### src/rtl/alu_arbiter.sv
// rtl/alu_arbiter.sv - round-robin arbiter sharing one combinational ALU between two requesters
// Operands are latched on accept and held on the ALU for ALU_LAT cycles; result returned via valid/ready.
module alu_arbiter #(
   parameter int ALU_LAT = 1,
   parameter int NUM_OPS = 9
) (
   input  logic        CLK,
   input  logic        RST,
   input  logic        REQ0_VALID,
   output logic        REQ0_READY,
   input  logic [31:0] REQ0_OP1,
   input  logic [31:0] REQ0_OP2,
   input  logic [5:0]  REQ0_OPRN,
   input  logic        REQ1_VALID,
   output logic        REQ1_READY,
   input  logic [31:0] REQ1_OP1,
   input  logic [31:0] REQ1_OP2,
   input  logic [5:0]  REQ1_OPRN,
   output logic        RSP_VALID,
   input  logic        RSP_READY,
   output logic        RSP_ID,
   output logic [31:0] RSP_DATA,
   output logic        RSP_ZERO,
   output logic        RSP_ERR,
   output logic [31:0] ALU_OP1,
   output logic [31:0] ALU_OP2,
   output logic [5:0]  ALU_OPRN,
   input  logic [31:0] ALU_OUT,
   input  logic        ALU_ZERO,
   output logic        BUSY
);

   localparam logic [1:0] S_IDLE = 2'd0;
   localparam logic [1:0] S_EXEC = 2'd1;
   localparam logic [1:0] S_RESP = 2'd2;
   localparam int         CNT_W  = (ALU_LAT > 1) ? $clog2(ALU_LAT) : 1;

   logic [1:0]       r_state;
   logic             r_prio;
   logic [CNT_W-1:0] r_cnt;
   logic [31:0]      r_op1;
   logic [31:0]      r_op2;
   logic [5:0]       r_oprn;
   logic             r_id;
   logic [31:0]      r_rsp_data;
   logic             r_rsp_zero;
   logic             r_rsp_err;

   logic        w_idle;
   logic        w_exec;
   logic        w_grant0;
   logic        w_grant1;
   logic        w_accept;
   logic [31:0] w_sel_op1;
   logic [31:0] w_sel_op2;
   logic [5:0]  w_sel_oprn;
   logic        w_legal;

   assign w_idle = (r_state == S_IDLE);
   assign w_exec = (r_state == S_EXEC);

   // A lone valid requester always wins; priority only breaks ties. Reset blocks any grant.
   assign w_grant0 = ~RST & w_idle & REQ0_VALID & (~REQ1_VALID | ~r_prio);
   assign w_grant1 = ~RST & w_idle & REQ1_VALID & (~REQ0_VALID |  r_prio);
   assign w_accept = w_grant0 | w_grant1;

   assign w_sel_op1  = w_grant1 ? REQ1_OP1  : REQ0_OP1;
   assign w_sel_op2  = w_grant1 ? REQ1_OP2  : REQ0_OP2;
   assign w_sel_oprn = w_grant1 ? REQ1_OPRN : REQ0_OPRN;
   assign w_legal    = (w_sel_oprn != 6'd0) && (w_sel_oprn <= 6'(NUM_OPS));

   always_ff @(posedge CLK) begin
      if (RST) begin
         r_state    <= S_IDLE;
         r_prio     <= 1'b0;
         r_cnt      <= '0;
         r_op1      <= '0;
         r_op2      <= '0;
         r_oprn     <= '0;
         r_id       <= 1'b0;
         r_rsp_data <= '0;
         r_rsp_zero <= 1'b0;
         r_rsp_err  <= 1'b0;
      end else begin
         case (r_state)
            S_IDLE: begin
               if (w_accept) begin
                  r_op1  <= w_sel_op1;
                  r_op2  <= w_sel_op2;
                  r_oprn <= w_sel_oprn;
                  r_id   <= w_grant1;
                  if (w_legal) begin
                     r_state <= S_EXEC;
                     r_cnt   <= CNT_W'(ALU_LAT - 1);
                  end else begin
                     r_state    <= S_RESP;
                     r_rsp_data <= '0;
                     r_rsp_zero <= 1'b0;
                     r_rsp_err  <= 1'b1;
                  end
               end
            end
            S_EXEC: begin
               if (r_cnt == '0) begin
                  r_state    <= S_RESP;
                  r_rsp_data <= ALU_OUT;
                  r_rsp_zero <= ALU_ZERO;
                  r_rsp_err  <= 1'b0;
               end else begin
                  r_cnt <= r_cnt - 1'b1;
               end
            end
            S_RESP: begin
               if (RSP_READY) begin
                  r_state <= S_IDLE;
                  r_prio  <= ~r_id;
               end
            end
            default: r_state <= S_IDLE;
         endcase
      end
   end

   assign REQ0_READY = w_grant0;
   assign REQ1_READY = w_grant1;
   assign RSP_VALID  = (r_state == S_RESP);
   assign RSP_ID     = r_id;
   assign RSP_DATA   = r_rsp_data;
   assign RSP_ZERO   = r_rsp_zero;
   assign RSP_ERR    = r_rsp_err;
   // The ALU only sees live operands while executing; otherwise it gets the no-op code.
   assign ALU_OP1    = w_exec ? r_op1  : '0;
   assign ALU_OP2    = w_exec ? r_op2  : '0;
   assign ALU_OPRN   = w_exec ? r_oprn : '0;
   assign BUSY       = ~w_idle;

endmodule

### config.mk
export PLATFORM = asap7
export DESIGN_NAME = alu_arbiter
export DESIGN_NICKNAME = d
export VERILOG_FILES = /design/src/rtl/alu_arbiter.sv
export SDC_FILE = /design/constraint.sdc
export NUM_CORES = 1
export LEC_CHECK = 0
export BUFFER_PORTS_ARGS = -buffer_cell BUFx2_ASAP7_75t_R
export CELL_PAD_IN_SITES_DETAIL_PLACEMENT = 0
export CELL_PAD_IN_SITES_GLOBAL_PLACEMENT = 2
export CORE_MARGIN = 1
export CORE_UTILIZATION = 26
export CORNER = TC
export CTS_CLUSTER_DIAMETER = 50
export CTS_CLUSTER_SIZE = 8
export DETAILED_ROUTE_END_ITERATION = 10
export GPL_TIMING_DRIVEN = 0
export PLACE_DENSITY_LB_ADDON = 0.05
export SKIP_CTS_REPAIR_TIMING = 1
export SLEW_MARGIN = 40
export SYNTH_ARGS = -nofsm -noshare
export SYNTH_HDL_FRONTEND = slang
export SYNTH_SLANG_ARGS = --single-unit
### constraint.sdc
# times in ps, capacitances in fF
create_clock -name CLK -period 245 [get_ports CLK]
set_input_delay 12.25 -clock CLK [delete_from_list [all_inputs] [get_ports CLK]]
set_output_delay 12.25 -clock CLK [all_outputs]
set_load 2 [all_outputs]
==> impl_metrics.ini, run 1 <==
[place]
port_buffers = 286
dp.cells = 1112
placed_cell_area_um2 = 109
place_hpwl_mm = 2.07
gp_congestion = 0.534

[yosys]
synth_fa_ha_area_frac = 0
syn_area_um2 = 83.7
syn_avg_cell_area_um2 = 0.121
synthTopCellsByArea = DFFHQNx1 (38%), AO21x1 (14%), OA211x2 (14%)
ys_seq_area_frac = 0.376
synth_comb_area_leader = compound AO/OA/AOI/OAI gates
yosys.area.top_type_share = 0.376
yosysTopAreaCell = DFFHQNx1
synth_cell_types = 24
synth-xor-area-share = 0
syn_nets = 872
synth_cells = 694
yosys.area_share.simple = 0.244
synth-compound-area-share = 0.300
yosysWarnings = 1
synth_seq_cells = 108

[clock_network]
ctsRootBufferMaster = BUFx4
clk_pin_slew_ps = 33
cts_tree = built
cts-buffers-inserted = 9
cts_buffer_depth = 2
clk_latency_ps = 70
h-tree-depth = 3
cts_num_sinks = 108

[critical_path]
crit_type = reg2reg
worstPathRequired_ps = 303
endpoint_kind = flop
r2r_cells = 9
crit_path_start_kind = flop
cp_max_fo = 10
crit_arrival_ps = 359

[routing]
detail-route-antenna-nets = 0
drc = 0
drt-m2-wl_mm = 1.15
routed_wl_mm = 2.84
dr.pass1.iters = 4
wl_m3_mm = 1.26
drt-initial-drc-count = 115
viasPerCell = 6.13
vias = 7886
wire_per_inst_um = 2.21
dr_wl_m4_um = 248

[hold_path]
hp-class = in2reg
whs_path_depth = 4

[die]
dieArea_um2 = 398
io_pins = 287
start_util = 0.263
die_w_um = 19.9
die_h_um = 19.9
core_area_um2 = 319
rows = 66

[timing]
max_freq_ghz = 3.32
drv_slew = 0
finalSetupViolCount = 177
worst_slack_ps = -56.4
fin_crit_ps = 301
rsz0062_at_grt = true
hold-worst-slack_ps = 3.22
skew_ps = 5.23
fin_crit_sh = 1.23
max_slew.worst_pin.slew_ps = 59.9
max_slew_margin = 0.813
hold_violations = 0

[global_route]
grt_pass1_wl_mm = 3.84
grt_max_degree = 18
grtUsageTotal = 0.0794
grt_pass1_vias = 7216
overflow = 0

[power_and_ir_drop]
power.density_nw_per_um2 = 11000
irDropWorstVdd_uv = 2700
p_leak_nw = 136
p_total_mw = 1.41

[final_layout]
multiInputGateArea_um2 = 46.8
diodes = 0
stdcell_area_um2 = 129
seq_area_um2 = 31.5
stdcell_count = 1286
finalNetCount = 1327
drive_gt1_frac = 0.614
final_util = 0.404
area_delta_synth_final_pct = 53.6
fillers = 1789

[flow_run]
cap_violations = 0

[status]
violations = negative setup slack
status = finished with violations
worst paths after layout:
check	startpoint	endpoint	slack (ps)
worst max register to register	r_state[0]	RSP_ERR	-56
worst min-delay path	REQ1_OP2[13]	r_op2[13]	3
worst max-delay path	r_state[0]	RSP_ERR	-56
worst min register to register	RSP_ERR	RSP_ERR	52
kinds of logic (layout without fill, tap and decap cells):
| kind of cell | count (synthesis) | after routing |
|---|---|---|
| AND/OR/NAND/NOR | 231 | 231 |
| flip-flops | 108 | 108 |
| AO/OA/AOI/OAI | 250 | 251 |
| buffers and inverters | 105 | 564 |
cell usage in the layout, fill, tap and decap left out, drive strengths merged:
| cell | Yosys | layout |
|---|---|---|
| AND2 | 73 | 73 |
| AND3 | 1 | 1 |
| AND4 | 2 | 2 |
| AND5 | 1 | 1 |
| AO21 | 140 | 141 |
| BUF | 63 | 520 |
| DFFHQN | 108 | 108 |
| INV | 42 | 44 |
| NAND2 | 73 | 73 |
| NOR2 | 72 | 72 |
| NOR3 | 1 | 1 |
| OA21 | 2 | 2 |
| OA211 | 103 | 103 |
| OAI21 | 4 | 4 |
| OAI22 | 1 | 1 |
| OR2 | 1 | 1 |
| OR3 | 2 | 2 |
| OR4 | 5 | 5 |
critical path: stages (launching register included):
cell and delay [ps]:
DFFHQNx2 83, NAND2x2 26, OR4x1 22, BUFx6f 22, INVx6 12, BUFx12f 20, AO21x2 38, BUFx6f 29
BUFx3 20, OAI22x1 11
report_power, final:
part	leakage (nW)	switching, mW	internal [mW]	total (mW)
clock	3.23	0.188	0.178	0.366
combinational	109	0.181	0.246	0.427
sequential	24.2	0.0337	0.582	0.616
total	136	0.402	1.01	1.41
flip-flops by register name, indices dropped and copies added (netlist names):
signal    cells
RSP_DATA     32
r_op1        32
r_op2        32
r_oprn        6
r_state       2
RSP_ERR       1
RSP_ID        1
RSP_ZERO      1
r_prio        1
cells in the mapped netlist (all sizes together):
cell type	n
OR2	1
AND5	1
OAI22	1
AND2	73
OR3	2
BUF	63
INV	42
OR4	5
OAI21	4
NAND2	73
DFFHQN	108
AND3	1
OA211	103
AO21	140
AND4	2
NOR2	72
OA21	2
NOR3	1
cell type report:
| class | count | area share |
|---|---|---|
| Timing Repair Buffer | 444 | 0.269 |
| Tap cell | 132 | 0.0299 |
| Clock inverter | 2 | 0.00170 |
| Buffer | 62 | 0.0583 |
| Clock buffer | 14 | 0.0167 |
| Inverter | 42 | 0.0151 |
| Multi-Input combinational cell | 482 | 0.364 |
| Sequential cell | 108 | 0.245 |
per-stage QoR:
step,setup TNS (ps),setup WS (ps)
floorplan,-2122,-23.2
global placement,-7028,-55.4
detailed placement,-6568,-51.7
CTS,-12459,-112
global route,-10161,-67.2
finish,-8247,-56.4
routing by layer:
metal | vias up | track usage | part of all wire
M4 | 167 | 0.0395 | 0.087
M7 | - | 0 | 0
M3 | 400 | 0.148 | 0.44
M2 | 4052 | 0.171 | 0.40
M5 | 0 | 0.0320 | 0.063
M1 | 3267 | - | -
M6 | 0 | 0 | 0
No activity file was read; power rests on OpenSTA's default activity.
==> run 2, diff against run 1 <==
==> constraint.sdc (replaced) <==
# times in ps, capacitances in fF
create_clock -name CLK -period 245 [get_ports CLK]
set_input_delay 61.25 -clock CLK [delete_from_list [all_inputs] [get_ports CLK]]
set_output_delay 61.25 -clock CLK [all_outputs]
set_load 2 [all_outputs]
==> run 2 against run 1 <==
Against the previous run: largest cell class unchanged; cell count down 9.2%; fmax down 13%; non-clock buffer count down 117; the flow still finishes with violations (negative setup slack).
==> impl_metrics.ini, run 2 (synthesis results as in run 1) <==
[timing]
skew_ps = 4.36
worst_slack_ps = -101
max_slew.worst_pin.slew_ps = 60.0
drv_slew = 0
finalSetupViolCount = 180
hold-worst-slack_ps = 16.0
rsz0062_at_grt = true
fin_crit_sh = 1.41
fin_crit_ps = 346
max_slew_margin = 0.813
max_freq_ghz = 2.89
hold_violations = 0

[die]
io_pins = 287
rows = 66
core_area_um2 = 319
start_util = 0.263
dieArea_um2 = 398
die_w_um = 19.9
die_h_um = 19.9

[hold_path]
min_from = RSP_READY
hp-class = in2reg

[place]
gp_congestion = 0.537
place_hpwl_mm = 2.08
port_buffers = 286

[clock_network]
clk_pin_slew_ps = 34
cts_tree = built
ctsRootBufferMaster = BUFx4
cts_num_sinks = 108
h-tree-depth = 3
clk_latency_ps = 68
cts_buffer_depth = 2
cts-buffers-inserted = 9

[critical_path]
crit_path_start_kind = flop
crit_type = reg2out
r2r_cells = 9
endpoint_kind = output pin
r2r_start = r_state[1]
r2r_slack_ps = -71
crit_end = REQ1_READY
crit_start = r_state[0]
crit-reg2reg-capture = RSP_DATA[28]
cp_max_fo = 6
crit_arrival_ps = 285
worstPathRequired_ps = 184

[power_and_ir_drop]
irDropWorstVdd_uv = 2150
p_sw_mw = 0.406
p_clk_frac = 0.231
p_leak_nw = 142
combPwrFrac = 0.306
seqPwrFrac = 0.462
power.density_nw_per_um2 = 10800
p_total_mw = 1.35
internal-power_mw = 0.945
switching_share = 0.301

[routing]
detail-route-antenna-nets = 0
routed_wl_mm = 2.83
drc = 0
vias = 7487
viasPerCell = 6.41
wire_per_inst_um = 2.42
dr.pass1.iters = 4
drt-initial-drc-count = 129

[global_route]
overflow = 0
grt_pass1_wl_mm = 3.93
grtUsageTotal = 0.0811
grt_pass1_vias = 7245
grt_max_degree = 18

[final_layout]
layout_common_cells = BUFx2 (253), AO21x1 (138), DFFHQNx1 (107)
layout_commonest_cell = BUFx2
area_delta_synth_final_pct = 49.7
final_util = 0.393
finalNetCount = 1210
diodes = 0
drive_gt1_frac = 0.615

[status]
violations = negative setup slack
status = finished with violations

[flow_run]
cap_violations = 0
## run 2: layout make-up
type	count	area, um2
fill	1744	193
clock inverter	3	0.335
tap	132	3.85
clock buffer	12	1.55
sequential	108	31.5
timing repair buffer	327	30.0
inverter	42	1.98
buffer	62	7.63
multi-input combinational	482	48.4
## run 2: how the worst min path moves through the flow
stage                 end  slack [ps]  cells past startpoint
6_report       r_state[1]          16                      3
5_1_grt        r_state[1]          10                      3
4_1_cts        r_state[1]          12                      3
3_5_place_dp      RSP_ERR          52                      1
3_3_place_gp      RSP_ERR          53                      1
2_1_floorplan     RSP_ERR          51                      1
## run 2: worst max-delay path: stages (launching register included)
cell      delay, ps
DFFHQNx2         78
NAND2x2          16
OR4x1            45
BUFx6f           25
INVx8            12
BUFx12f          18
BUFx6f           16
## run 2: metrics by stage
step	instance area (um2)	instances	worst slack [ps]	TNS [ps]
6_report	125	1168	-101	-12026
2_1_floorplan	84.4	694	-23.2	-2650
4_1_cts	111	1127	-158	-16154
5_1_grt	125	1168	-114	-14040
3_3_place_gp	109	1112	-76.6	-11354
3_5_place_dp	109	1112	-77.1	-11194
## run 2: routing by layer
| metal | global-route usage | vias up | routed length, um |
|---|---|---|---|
| M1 | - | 3032 | - |
| M4 | 0.0396 | 165 | 299 |
| M7 | 0 | - | 0 |
| M2 | 0.179 | 3867 | 1110 |
| M6 | 0 | 0 | 0 |
| M5 | 0.0336 | 2 | 190 |
| M3 | 0.148 | 421 | 1230 |
## run 2: power groups by stage
| stage | clock network, mW | registers (mW) | logic [mW] |
|---|---|---|---|
| final | 0.313 | 0.625 | 0.414 |
| after global routing | 0.336 | 0.627 | 0.436 |
| after CTS | 0.323 | 0.616 | 0.355 |
| after global placement | 0 | 0.639 | 0.354 |
| after detailed placement | 0 | 0.639 | 0.354 |
| after floorplan | 0 | 0.636 | 0.253 |
